## config.mk

```make
export PLATFORM = ihp-sg13g2
export DESIGN_NAME = pa_out_stream_flat
export DESIGN_NICKNAME = d
export VERILOG_FILES = /design/src/rtl/pa_out_stream_if.sv /design/src/rtl/pa_out_stream.sv /design/src/flat_wrapper.sv
export SDC_FILE = /design/constraint.sdc
export NUM_CORES = 1
export LEC_CHECK = 0
export BUFFER_PORTS_ARGS = -buffer_cell sg13g2_buf_2
export CORE_MARGIN = 22
export CORE_UTILIZATION = 35
export CTS_BUF_LIST = sg13g2_buf_8 sg13g2_buf_16
export CTS_CLUSTER_SIZE = 4
export DETAILED_ROUTE_END_ITERATION = 16
export HOLD_SLACK_MARGIN = 0.05
export REMOVE_ABC_BUFFERS = 1
export SETUP_SLACK_MARGIN = 0.02
export SLEW_MARGIN = 15
export SYNTH_ARGS = -nofsm -noshare
export SYNTH_HDL_FRONTEND = slang
export SYNTH_SLANG_ARGS = --single-unit
```

## constraint.sdc

```tcl
create_clock -name clock -period 1.28 [get_ports clock]
set_input_delay 0.256 -clock clock [delete_from_list [all_inputs] [get_ports clock]]
set_output_delay 0.256 -clock clock [all_outputs]
set_load 0.02 [all_outputs]
```

## src/rtl/pa_out_stream_if.sv

```systemverilog
// pa_out_stream_if: push, divider-control and status bundle for pa_out_stream.
// Macro PA_OUT_REPEAT_EN adds the repeat_en (circular pattern) signal.
interface pa_out_stream_if #(
    parameter int WIDTH = 8,
    parameter int DEPTH = 4,
    parameter int DIV_W = 16
);
    logic                         wr_en;
    logic [WIDTH-1:0]             wr_data;
    logic                         wr_ready;
    logic [$clog2(DEPTH+1)-1:0]   level;
    logic                         enable;
    logic [DIV_W-1:0]             div;
    logic                         clr_status;
    logic                         underflow;
    logic                         overflow;
    logic [WIDTH-1:0]             led_out;
`ifdef PA_OUT_REPEAT_EN
    logic                         repeat_en;
    modport master (
        output wr_en, wr_data, enable, div, clr_status, repeat_en,
        input  wr_ready, level, underflow, overflow, led_out
    );
    modport slave (
        input  wr_en, wr_data, enable, div, clr_status, repeat_en,
        output wr_ready, level, underflow, overflow, led_out
    );
`else
    modport master (
        output wr_en, wr_data, enable, div, clr_status,
        input  wr_ready, level, underflow, overflow, led_out
    );
    modport slave (
        input  wr_en, wr_data, enable, div, clr_status,
        output wr_ready, level, underflow, overflow, led_out
    );
`endif
endinterface

```

## src/rtl/pa_out_stream.sv

```systemverilog
// pa_out_stream: FIFO-fed parallel output popped one word per divider tick.
// Macro PA_OUT_REPEAT_EN enables circular-pattern repeat mode.
module pa_out_stream #(
    parameter int WIDTH = 8,
    parameter int DEPTH = 4,
    parameter int DIV_W = 16
) (
    input logic             clock,
    input logic             reset,
    pa_out_stream_if.slave  bus
);
    localparam int PW = $clog2(DEPTH);
    localparam int LW = $clog2(DEPTH + 1);

    logic [WIDTH-1:0] mem_q [DEPTH];
    logic [PW-1:0]    rd_ptr_q, rd_ptr_d, wr_ptr_q, wr_ptr_d;
    logic [LW-1:0]    level_q, level_d;
    logic [DIV_W-1:0] cnt_q, cnt_d;
    logic [WIDTH-1:0] led_q, led_d, wr_word;
    logic             uf_q, uf_d, of_q, of_d, rpt_q, rpt_d;
    logic             ready, push, tick, pop, recirc;

    always_comb begin
        ready    = (level_q != LW'(DEPTH)) && !rpt_q;
        push     = bus.wr_en && ready;
        tick     = bus.enable && (cnt_q == '0);
        pop      = tick && (level_q != '0);
        recirc   = pop && rpt_q;
        cnt_d    = !bus.enable ? cnt_q : tick ? bus.div : cnt_q - DIV_W'(1);
        rd_ptr_d = pop ? rd_ptr_q + PW'(1) : rd_ptr_q;
        wr_ptr_d = (push || recirc) ? wr_ptr_q + PW'(1) : wr_ptr_q;
        level_d  = level_q + LW'(push) - LW'(pop && !rpt_q);
        led_d    = pop ? mem_q[rd_ptr_q] : led_q;
        wr_word  = recirc ? mem_q[rd_ptr_q] : bus.wr_data;
        // a new event in the same cycle as clr_status keeps the flag set
        uf_d     = (tick && level_q == '0) || (uf_q && !bus.clr_status);
        of_d     = (bus.wr_en && !ready) || (of_q && !bus.clr_status);
`ifdef PA_OUT_REPEAT_EN
        rpt_d    = bus.repeat_en;
`else
        rpt_d    = 1'b0;
`endif
    end

    // push and recirculation never coincide: repeat mode holds wr_ready low
    always_ff @(posedge clock) begin
        if (push || recirc) mem_q[wr_ptr_q] <= wr_word;
    end

    always_ff @(posedge clock) begin
        if (reset) begin
            rd_ptr_q <= '0;
            wr_ptr_q <= '0;
            level_q  <= '0;
            cnt_q    <= '0;
            led_q    <= '0;
            uf_q     <= 1'b0;
            of_q     <= 1'b0;
            rpt_q    <= 1'b0;
        end else begin
            rd_ptr_q <= rd_ptr_d;
            wr_ptr_q <= wr_ptr_d;
            level_q  <= level_d;
            cnt_q    <= cnt_d;
            led_q    <= led_d;
            uf_q     <= uf_d;
            of_q     <= of_d;
            rpt_q    <= rpt_d;
        end
    end

    assign bus.wr_ready  = ready;
    assign bus.level     = level_q;
    assign bus.underflow = uf_q;
    assign bus.overflow  = of_q;
    assign bus.led_out   = led_q;
endmodule
```

## src/flat_wrapper.sv

```systemverilog
// flat-port wrapper written by rule: the top's interface ports become plain ports
module pa_out_stream_flat 
#(
    parameter int WIDTH = 8,
    parameter int DEPTH = 4,
    parameter int DIV_W = 16
)
  (clock, reset, bus_wr_en, bus_wr_data, bus_enable, bus_div, bus_clr_status, bus_wr_ready, bus_level, bus_underflow, bus_overflow, bus_led_out);
  pa_out_stream_if #(.WIDTH(WIDTH), .DEPTH(DEPTH), .DIV_W(DIV_W)) bus_i ();
  input logic clock;
  input logic reset;
  input wire logic [$bits(bus_i.wr_en)-1:0] bus_wr_en;
  input wire logic [$bits(bus_i.wr_data)-1:0] bus_wr_data;
  input wire logic [$bits(bus_i.enable)-1:0] bus_enable;
  input wire logic [$bits(bus_i.div)-1:0] bus_div;
  input wire logic [$bits(bus_i.clr_status)-1:0] bus_clr_status;
  output wire logic [$bits(bus_i.wr_ready)-1:0] bus_wr_ready;
  output wire logic [$bits(bus_i.level)-1:0] bus_level;
  output wire logic [$bits(bus_i.underflow)-1:0] bus_underflow;
  output wire logic [$bits(bus_i.overflow)-1:0] bus_overflow;
  output wire logic [$bits(bus_i.led_out)-1:0] bus_led_out;
  assign bus_i.wr_en = bus_wr_en;
  assign bus_i.wr_data = bus_wr_data;
  assign bus_i.enable = bus_enable;
  assign bus_i.div = bus_div;
  assign bus_i.clr_status = bus_clr_status;
  assign bus_wr_ready = bus_i.wr_ready;
  assign bus_level = bus_i.level;
  assign bus_underflow = bus_i.underflow;
  assign bus_overflow = bus_i.overflow;
  assign bus_led_out = bus_i.led_out;
  pa_out_stream #(.WIDTH(WIDTH), .DEPTH(DEPTH), .DIV_W(DIV_W)) u_core (.clock(clock), .reset(reset), .bus(bus_i));
endmodule
```

Yosys cells after proc, flatten, opt, wreduce, memory -nomap -nowiden. Memories as Yosys holds them, arrays and structs flattened. A register that Yosys moved wholly into a read port is not among the register bits. Cells that the tools add are included.

Equal/unequal tests: 1. $add $sub $neg: 5. Muxes and demuxes: 3. Reductions and logical operators: 14.

Operator list (count): zero test 16 bit (1); 2-to-1 mux 16 bit (1); subtractor 16 x 1 -> 16 bit, second input constant (1); logical AND 1 bit (7); adder 2 x 1 -> 2 bit, second input constant (2); adder 3 x 1 -> 3 bit (1); zero test 3 bit (1); != test 3 bit, second input constant (1); nonzero test 3 bit (1); subtractor 3 x 1 -> 3 bit (1); zero test 1 bit (2); logical OR 1 bit (2); 2-to-1 mux 1 bit (2).

RAM bits: 32. Memories kept: 1. Input bits: 29. Register bits after elaboration: 25.

Memory list: u_core.mem_q (depth 4, bits a word 8, read ports 1, clocked after Yosys merged registers in 1, write ports 1, line pa_out_stream.sv:15) `logic [WIDTH-1:0] mem_q [DEPTH];`.

Logic depth before layout (Yosys ltp). Gate-level depths: netlist (run 1).

Depth after elaboration: 4. Gate-level depth with buffers: 8.

Least setup slack after synthesis (run 1). No wires, ideal clock.

Path kind: reg2reg. Start point: register u_core.cnt_q[8]. End point: register u_core.rd_ptr_q[1]. Arrival: 1.087 ns. Required time: 1.162 ns. Library setup time: 0.118 ns. Setup slack: 0.075 ns. Stages on the path, launching flop included: 8. Cells stage by stage: dfrbpq_1 or2_1 or4_1 buf_4 nor4_2 buf_2 nand2_1 mux2_1.

Cells in the longest elaborated chain, start to end: 3.

Ends and longest elaborated chain: from (decl) (line pa_out_stream.sv:18) `logic [DIV_W-1:0] cnt_q, cnt_d;`; from (signal assigned) (line pa_out_stream.sv:64) `cnt_q <= cnt_d;`; zero test 16 bit (line pa_out_stream.sv:26) `tick = bus.enable && (cnt_q == '0);`; logical AND 1 bit (line pa_out_stream.sv:26); logical AND 1 bit (line pa_out_stream.sv:27) `pop = tick && (level_q != '0);`; to (signal assigned) (line pa_out_stream.sv:61) `rd_ptr_q <= rd_ptr_d;`; to (decl) (line pa_out_stream.sv:16) `logic [PW-1:0] rd_ptr_q, rd_ptr_d, wr_ptr_q, wr_ptr_d;`.

Every way passes these cells. A chain may end at the register's enable or synchronous reset.

Final worst setup path (run 1).
Start point: register u_core.cnt_q[3]. End point: register u_core.cnt_q[9].

Cells in the longest elaborated chain, start to end: 3. Elaborated cells between the ends (all ways): 4.

Ends and longest elaborated chain: branches (longest 2 deep; another with subtractor 16 x 1 -> 16 bit); 2-to-1 mux 16 bit (*) (line pa_out_stream.sv:29) `cnt_d = !bus.enable ? cnt_q : tick ? bus.div : cnt_q - DIV_W'(1);`.

Mark *: on every way between the ends.

==> flow_summary.yaml, run 1 <==
sta:
  timing.max_slew.rel_slack_pct: 90.5
  fin_ws_ps: -0.469
  finalSetupTns_ps: -0.469
  grt_setup_unrepaired: "yes"
  drv_slew: 0
  timing.final.crit_share_pct: 100
  max_fanout_violation_count: 1
  timing.final.setup_violations: 1
  fmax_mhz: 781
  slew_at_the_pin_with_the_worst_max_slew_slack_ps: 237
  finalHoldViolations: 0
  period_minus_slack_ps: 1280
  worst_clock_skew_ps: 6.90
final_layout:
  antenna_cells_inserted: 0
  layout.filler_cells: 887
  area_occupied_by_multi_input_gates_mm2: 0.00229
  layout-area-overhead-vs-synth_pct: 36.9
  seq_area_mm2: 0.00319
  utilization_pct: 48.6
  final_layout_size_suffix_gt1_share_pct: 21.7
  layout.cell_area.non_filler_mm2: 0.00765
  nNetsFinal: 439
global_routing:
  grt_antenna_before_repair: 0
  first_global_vias: 2387
  gr-usage-all-layers_pct: 4.95
  global_route.overflow_total: 0
  grt_max_degree: 17
  grt_first_pass_wirelength_um: 15400
pwr:
  switching_component_of_the_power_w: 0.00141
  intPower_w: 0.00587
  power_frac_seq_pct: 48.7
  power_switching_share_pct: 19.4
  power_density_mw_per_mm2: 952
  power_leakage_nw: 561
  ir_worst_vdd_v: 0.0154
  clock_power_share_pct: 36.8
  power_frac_comb_pct: 14.5
floorplanning:
  i_o_pin_total: 43
  dieArea_mm2: 0.0290
  die_h_um: 170
  floorplan.die.width_um: 170
  coreArea_mm2: 0.0157
  initial_utilization_pct: 35.5
  num_tap_cells: 0
  core.rowCount: 33
cts:
  clk_transition_reported_paths_ps: 30
  clk-insertion-delay-late_ps: 300
  ctsHtreeMaxLevel: 4
  cts_tree: "built"
  root_buffer: "sg13g2_buf_8"
  cts.path.max_buffers: 2
  cts_sinks: 65
  numCtsBuffers: 17
synth:
  cell_type_contributing_the_most_total_cell_area_after_synthesis: "sg13g2_dfrbpq_1"
  postSynthRegisterBits: 65
  top_count_cell_post_synth: "sg13g2_dfrbpq_1"
  synth.yosys.seq_area_share_pct: 57.0
  yosysTopAreaCellShare_pct: 57.0
  number_of_standard_cells_after_synthesis: 261
  synthDistinctLibCells: 30
  synth.yosys.warnings: 1
  synth.avg_cell_area_um2: 21.4
  synth.cell_area_mm2: 0.00559
  yosys_most_used_dff: "sg13g2_dfrbpq_1"
  synth_common_cells: "sg13g2_dfrbpq_1 (65), sg13g2_mux2_1 (33), sg13g2_o21ai_1 (16)"
  ys_top_cells_by_area: "sg13g2_dfrbpq_1 (57%), sg13g2_mux2_1 (11%), sg13g2_mux4_1 (5.5%)"
setup_path:
  crit_chain: "or4_1 -> or3_1 -> buf_2 -> or3_1 -> buf_4 -> o21ai_1 -> a21oi_1"
  worst_r2r_path_depth: 7
  crit_top_cell: "sg13g2_or3_1"
  r2r-start: "u_core.cnt_q[3]$_SDFFE_PP0P_"
  path_max_fanout: 7
  worstSetupStartpoint: "u_core.cnt_q[3]$_SDFFE_PP0P_"
  critPathSlowestCell: "sg13g2_or4_1"
  timing.critical_path.required_ps: 1450
  timing_worst_setup_path_type: "reg2reg"
  timing.critical_path.from_type: "flip-flop"
  critical_path_arrival_ps: 1450
  timing.critical_path.slowest_cell_delay_ps: 220
  critical_path.endpoint_type: "flip-flop"
min_path:
  hold_path.startpoint: "bus_div[4]"
  min_path_cells: 3
  hold_class: "in2reg"
run_status:
  outcome: "finished with violations"
  violations: "max-fanout violations, negative setup slack"
detailed_routing:
  drt-wirelength-per-cell_um: 24.1
  metal2_routed_wirelength_after_detailed_routing_um: 5860
  drc_errors: 0
  initialDrtViolationCount: 117
  metal3_length_um: 4230
  vias: 2257
  final_antenna_net_count: 0
  overall_routed_net_length_um: 10200
  detailedRoute.firstPassIterationCount: 4
  routed-wl-metal4_um: 92
  routed_via_density: 5.34
placed_design:
  globalplace.congestion: 0.500
  port_buffers: 42
  placed_area_mm2: 0.00657
  place.detailed.hpwl_um: 7450
run:
  drv_cap: 0
[what timing repair did]
| action | in CTS | in global routing |
|---|---|---|
| hold buffers | 0 | 0 |
| endpoints found under the setup margin | 9 | 29 |
| resized for setup | 1 | 21 |
| hold endpoints to repair | 0 | 0 |
| pin swaps | 2 | 15 |
| setup buffers | 6 | 7 |
[placed cells by master, fill, tap and decap left out, drive strengths merged]
master  count
a21oi      14
a221oi      6
a22oi       1
and4        2
buf        96
dfrbpq     65
inv        24
mux2       33
mux4        8
nand2      15
nand2b     13
nand3       3
nand3b      2
nand4       5
nor2       16
nor2b       4
nor3       10
nor4        4
o21ai      16
or2         4
or3         3
or4         5
tiehi      65
xnor2       6
xor2        3
[critical path, delay by kind of cell, from the launching register on]
kind | cells | cell delay [ps]
AOI/OAI and AO/OA | 2 | 150
DFF | 1 | 180
and+or+nand+nor | 3 | 610
buffers and inverters | 2 | 210
[power groups by stage]
stage	logic [W]	clock network, W	registers (W)
final	0.00106	0.00268	0.00355
after global routing	0.00116	0.00281	0.00359
after CTS	0.000965	0.00272	0.00355
after detailed placement	0.000911	0	0.00358
after global placement	0.000893	0	0.00356
after floorplan	0.000627	0	0.00355
[flip-flops by register name, summed over array words and instances (netlist names)]
| name | count |
|---|---|
| u_core.bus.led_out | 8 |
| u_core.mem_q | 32 |
| u_core.bus.underflow | 1 |
| u_core.rd_ptr_q | 2 |
| u_core.cnt_q | 16 |
| u_core.bus.level | 3 |
| u_core.wr_ptr_q | 2 |
| u_core.bus.overflow | 1 |
[kinds of logic (layout without fill, tap and decap cells)]
family | after synthesis | in the layout | share of synthesized area (%)
other | 1 | 65 | 0.130
buffers and inverters | 22 | 120 | 2.99
AOI/OAI and AO/OA | 37 | 37 | 6.62
DFF | 65 | 65 | 57.0
muxes | 41 | 41 | 16.2
xor gates and xnor gates | 9 | 9 | 2.34
and+or+nand+nor | 86 | 86 | 14.8
[routing by layer]
layer   part of all wire (%)  vias up  global-route usage (%)
Metal3                    42       23                    7.51
Metal1                     -     1248                       -
Metal2                    58      986                    12.9
Metal4                  0.90        0                       0
Metal5                     0        -                       0
[final cells by class]
class | instances | area share (%)
clock buffer | 17 | 9.79
clock inverter | 15 | 1.07
inverter | 9 | 0.640
multi-input combinational | 173 | 29.9
sequential | 65 | 41.6
tie | 65 | 6.16
timing repair buffer | 79 | 10.8
[path summary, 6_finish.rpt]
path | slack, ps | to
max reg2reg | -0.5 | u_core.cnt_q[9]$_SDFFE_PP0P_
max | -0.5 | u_core.cnt_q[9]$_SDFFE_PP0P_
min | 140 | u_core.cnt_q[4]$_SDFFE_PP0P_
min reg2reg | 310 | u_core.bus.led_out[0]$_SDFFE_PP0P_
[per-stage QoR]
step / power [W] / cells / setup WS, ps / hold WS [ps]
floorplan: 0.00417 / 312 / -187 / 281
global placement: 0.00445 / 379 / -1.21 / 295
detailed placement: 0.00449 / 379 / -44.7 / 300
CTS: 0.00724 / 417 / 9.33 / 124
global route: 0.00755 / 423 / -74.3 / 125
finish: 0.00729 / 423 / -0.469 / 136
(Power assumes the default switching activity.)
==> inputs of run 2 (changes only) <==
- CORE_MARGIN: 22 -> unset
- CORE_UTILIZATION: 35 -> 30
==> run 2 against run 1 <==
Compared with the run above:
- the run still ends with max-fanout violations, negative setup slack unresolved
- critical path depth unchanged
- clock skew down 4.1 ps
- setup slack worse by 4.7 ps
- utilization down 6.1 points
- die area up 1.3%
- final area down 0.21%
- sequential power about the same
- fmax down 0.37%
- sequential share of layout area up 0.11 points
- worst hold slack better by 14 ps
- final cell count up 0.24%
- largest power group unchanged
==> flow_summary.yaml, run 2 (synthesis gave the netlist of run 1 again) <==
run_status:
  outcome: "finished with violations"
  violations: "max-fanout violations, negative setup slack"
global_routing:
  first_global_vias: 2508
  grt_antenna_before_repair: 0
  grt_first_pass_wirelength_um: 16200
  global_route.overflow_total: 0
  gr-usage-all-layers_pct: 5.01
  grt_max_degree: 17
detailed_routing:
  drt-wirelength-per-cell_um: 24.3
  initialDrtViolationCount: 55
  final_antenna_net_count: 0
  detailedRoute.firstPassIterationCount: 4
  routed_via_density: 5.37
  drc_errors: 0
  overall_routed_net_length_um: 10300
  vias: 2275
min_path:
  hold_path.startpoint: "bus_div[2]"
  holdPathEnd: "u_core.cnt_q[2]$_SDFFE_PP0P_"
  min_path_cells: 3
  hold_class: "in2reg"
setup_path:
  critical_path.endpoint_type: "flip-flop"
  regToRegEndpoint: "u_core.bus.led_out[2]$_SDFFE_PP0P_"
  setup.reg_to_reg.worst_slack_ps: -5
  path_max_fanout: 8
  timing_worst_setup_path_type: "reg2reg"
  timing.critical_path.from_type: "flip-flop"
  worst_r2r_path_depth: 7
  critical_path_arrival_ps: 1450
  r2r-start: "u_core.cnt_q[4]$_SDFFE_PP0P_"
  worstSetupStartpoint: "u_core.cnt_q[4]$_SDFFE_PP0P_"
  timing.critical_path.required_ps: 1450
cts:
  root_buffer: "sg13g2_buf_8"
  clk_transition_reported_paths_ps: 30
  numCtsBuffers: 17
  clk-insertion-delay-late_ps: 290
  ctsHtreeMaxLevel: 4
  cts_sinks: 65
  cts_tree: "built"
  cts.path.max_buffers: 2
  cts.hold.buffers_added: 0
final_layout:
  commonest_cells_after_routing_fill_and_taps_aside: "sg13g2_tiehi (65), sg13g2_dfrbpq_1 (63), sg13g2_buf_2 (51)"
  layout-area-overhead-vs-synth_pct: 36.7
  mostFrequentLayoutCell: "sg13g2_tiehi"
  largest-register: "u_core.mem_q"
  nNetsFinal: 440
  final_layout_size_suffix_gt1_share_pct: 22.9
  largest_register_ff_count: 32
  antenna_cells_inserted: 0
sta:
  drv_slew: 0
  grt_setup_unrepaired: "yes"
  timing.max_slew.rel_slack_pct: 90.8
  fmax_mhz: 778
  worst_clock_skew_ps: 2.76
  finalHoldViolations: 0
  timing.final.setup_violations: 7
  period_minus_slack_ps: 1290
  max_fanout_violation_count: 1
  fin_ws_ps: -5.16
  timing.final.crit_share_pct: 100
  slew_at_the_pin_with_the_worst_max_slew_slack_ps: 229
pwr:
  power_leakage_nw: 694
  ir_worst_vdd_v: 0.0235
  total_power_w: 0.00727
  power_density_mw_per_mm2: 952
placed_design:
  place.detailed.hpwl_um: 7600
  dp_slack_ps: -69.4
  globalplace.congestion: 0.467
  port_buffers: 42
floorplanning:
  initial_utilization_pct: 31.1
  floorplan.die.width_um: 171
  dieArea_mm2: 0.0294
  coreArea_mm2: 0.0180
  i_o_pin_total: 43
  die_h_um: 171
  num_tap_cells: 0
  core.rowCount: 35
run:
  drv_cap: 0
==> run 2: worst max path at each step <==
stage                                              end  slack (ps)  cells past startpoint
floorplan              u_core.rd_ptr_q[1]$_SDFFE_PP0P_        -190                      5
global placement          u_core.cnt_q[7]$_SDFFE_PP0P_         -20                      6
detailed placement       u_core.cnt_q[15]$_SDFFE_PP0P_         -70                      6
CTS                 u_core.bus.led_out[5]$_SDFFE_PP0P_         -10                      7
global route        u_core.bus.led_out[2]$_SDFFE_PP0P_        -120                      7
finish              u_core.bus.led_out[2]$_SDFFE_PP0P_          -5                      7
==> run 2: what timing repair did <==
item | in CTS | in global routing
endpoints found under the setup margin | 20 | 29
gates cloned | 0 | 0
setup buffers | 3 | 4
pin swaps | 8 | 13
resized for setup | 9 | 18
==> run 2: power by group <==
part,internal (W),switching [W]
clock network,0.00190,0.000760
registers,0.00338,0.000172
logic,0.000572,0.000482
total,0.00585,0.00141
==> run 2: routing by layer <==
layer   GRT usage (%)  part of all wire, %  vias up  routed length (µm)
Metal5              0                    0        -                   0
Metal4              0                  1.2        0                 124
Metal3           8.39                   46       20                4750
Metal2           12.0                   53     1008                5440
Metal1              -                    -     1247                   -
==> run 2: through the flow <==
| step | hold WS (ps) | utilization (%) | setup TNS, ps | instances | instance area, µm² |
|---|---|---|---|---|---|
| floorplan | 281 | - | -1450 | 312 | 5930 |
| finish | 150 | 42.5 | -16.4 | 424 | 7640 |
| detailed placement | 302 | 36.7 | -226 | 385 | 6600 |
| global route | 125 | 42.5 | -1720 | 424 | 7640 |
| CTS | 131 | 41.7 | -36.0 | 420 | 7500 |
| global placement | 297 | 36.7 | -36.3 | 385 | 6600 |
==> run 2: worst max-delay path, cell delays in order (launching register included) <==
cell,delay [ps]
sg13g2_dfrbpq_2,180
sg13g2_or4_1,230
sg13g2_or3_1,200
sg13g2_nor4_2,220
sg13g2_buf_8,140
sg13g2_buf_16,70
sg13g2_nand2b_1,70
sg13g2_a21oi_2,50
==> run 2: area by class of cell <==
type	instances	area [µm²]
fillers	1082	10300
flip-flops and latches	65	3190
multi-input cells	173	2320
repair buffers	80	782
clock buffers	17	749
tie cells	65	472
clock inverters	15	81.6
inverters	9	49.0
==> inputs of run 3 (changes only) <==
- CORE_UTILIZATION: 30 -> 52
- PLACE_DENSITY: unset -> 0.78
==> run 3 against run 2 <==
Compared with the run above:
- register-to-register slack got worse by 50 ps
- critical path depth unchanged
- combinational power increased by 7%
- sequential share of layout area decreased by 0.64 points
- fmax decreased by 4.0%
- sequential cell count unchanged
- via count increased by 6.7%
- utilization increased by 31 points
- largest cell class unchanged
- the flow still finishes with violations (max-fanout violations, negative setup slack)
- critical path type unchanged
==> flow_summary.yaml, run 3 (synthesis gave the netlist of run 1 again) <==
run_status:
  outcome: "finished with violations"
  violations: "max-fanout violations, negative setup slack"
floorplanning:
  num_tap_cells: 0
  floorplan.die.width_um: 139
  coreArea_mm2: 0.0105
  i_o_pin_total: 43
  die_h_um: 139
  dieArea_mm2: 0.0192
  initial_utilization_pct: 53.1
  core.rowCount: 27
sta:
  worst_clock_skew_ps: 7.37
  timing.final.crit_share_pct: 105
  finalSetupTns_ps: -102
  fin_ws_ps: -59.0
  slew_at_the_pin_with_the_worst_max_slew_slack_ps: 222
  timing.final.setup_violations: 7
  period_minus_slack_ps: 1340
  finalHoldViolations: 0
  drv_slew: 0
  fmax_mhz: 747
  max_fanout_violation_count: 1
  grt_setup_unrepaired: "yes"
  timing.max_slew.rel_slack_pct: 91.2
cts:
  cts.hold.buffers_added: 0
  cts.path.max_buffers: 2
  cts_sinks: 65
  ctsHtreeMaxLevel: 4
  numCtsBuffers: 17
  cts_tree: "built"
  root_buffer: "sg13g2_buf_8"
  clk-insertion-delay-late_ps: 290
  clk_transition_reported_paths_ps: 30
placed_design:
  globalplace.congestion: 0.471
  place_inst: 381
  port_buffers: 42
  dp_slack_ps: -16.6
  place.detailed.hpwl_um: 6880
  placed_area_mm2: 0.00659
global_routing:
  grt_antenna_before_repair: 0
  gr-usage-all-layers_pct: 7.40
  grt_max_degree: 17
  global_route.overflow_total: 0
  first_global_vias: 2371
  grt_first_pass_wirelength_um: 15400
setup_path:
  critical_path.endpoint_type: "flip-flop"
  timing_worst_setup_path_type: "reg2reg"
  critical_path_arrival_ps: 1500
  timing.critical_path.from_type: "flip-flop"
  timing.critical_path.required_ps: 1440
  setup.reg_to_reg.worst_slack_ps: -60
  path_max_fanout: 7
detailed_routing:
  metal3_length_um: 3930
  routed-wl-metal4_um: 399
  metal2_routed_wirelength_after_detailed_routing_um: 5810
  drt-wirelength-per-cell_um: 23.3
  top_routing_layer_in_use: "Metal4"
  vias: 2427
  detailedRoute.firstPassIterationCount: 4
  overall_routed_net_length_um: 10100
  drc_errors: 0
  initialDrtViolationCount: 139
  final_antenna_net_count: 0
  routed_via_density: 5.58
run:
  drv_cap: 0
final_layout:
  layout-area-overhead-vs-synth_pct: 38.8
  nNetsFinal: 451
  commonest_cells_after_routing_fill_and_taps_aside: "sg13g2_tiehi (65), sg13g2_dfrbpq_1 (63), sg13g2_buf_2 (48)"
  final_layout_size_suffix_gt1_share_pct: 21.1
  largest_register_ff_count: 32
  finalNonFillerCells: 435
  mostFrequentLayoutCell: "sg13g2_tiehi"
  antenna_cells_inserted: 0
  layout.cell_area.non_filler_mm2: 0.00776
  largest-register: "u_core.mem_q"
pwr:
  power_density_mw_per_mm2: 944
  total_power_w: 0.00732
  power_leakage_nw: 239
  ir_worst_vdd_v: 0.0105
min_path:
  hold_class: "in2reg"
-- run 3: changes by cell type in the layout (fill, tap and decap cells not counted), moves of 3 or more --
cell            previous run  this run
sg13g2_a21oi_1            10        13
sg13g2_a21oi_2             4         1
sg13g2_buf_1              22        34
sg13g2_buf_2              51        48
sg13g2_nand2_1            11         8
sg13g2_nand2_2             4         7
-- run 3: metal layers --
| layer | global-route usage (%) | vias up |
|---|---|---|
| Metal5 | 0 | - |
| Metal4 | 0 | 0 |
| Metal3 | 10.3 | 71 |
| Metal2 | 20.7 | 1080 |
| Metal1 | - | 1276 |
-- run 3: through the flow --
| stage | hold WS, ps | util (%) |
|---|---|---|
| final | 149 | 73.6 |
| after global routing | 141 | 73.6 |
| after CTS | 137 | 71.4 |
| after detailed placement | 298 | 62.5 |
| after global placement | 295 | 62.5 |
| after floorplan | 281 | - |
-- run 3: path summary, 6_finish.rpt --
check                                     startpoint                            endpoint  cells past startpoint
setup / recovery        u_core.cnt_q[3]$_SDFFE_PP0P_       u_core.cnt_q[15]$_SDFFE_PP0P_                      7
hold / removal                            bus_div[4]        u_core.cnt_q[4]$_SDFFE_PP0P_                      3
setup reg to reg        u_core.cnt_q[3]$_SDFFE_PP0P_       u_core.cnt_q[15]$_SDFFE_PP0P_                      7
hold reg to reg   u_core.bus.led_out[5]$_SDFFE_PP0P_  u_core.bus.led_out[5]$_SDFFE_PP0P_                      2
-- run 3: layout make-up --
class,instances,area (µm²)
flip-flops and latches,65,3190
clock inverters,15,81.6
multi-input cells,173,2300
fillers,427,2780
tie cells,65,472
clock buffers,17,749
inverters,9,49.0
repair buffers,91,920
-- run 3: worst max-delay path, stage by stage, from the launching register on --
cell	delay, ps
sg13g2_dfrbpq_1	180
sg13g2_or4_1	240
sg13g2_buf_2	100
sg13g2_or4_1	250
sg13g2_buf_1	110
sg13g2_nor3_2	100
sg13g2_nand3b_1	130
sg13g2_a21oi_1	100
-- run 3: repair_timing --
action,CTS,global route
resized for setup,5,21
setup buffers,6,17
setup endpoints to repair,12,27
pin swaps,7,24
-- run 3: report_power, final --
group / switching [W] / internal (W)
Sequential: 0.000178 / 0.00338
Combinational: 0.000509 / 0.000608
Clock: 0.000747 / 0.00190
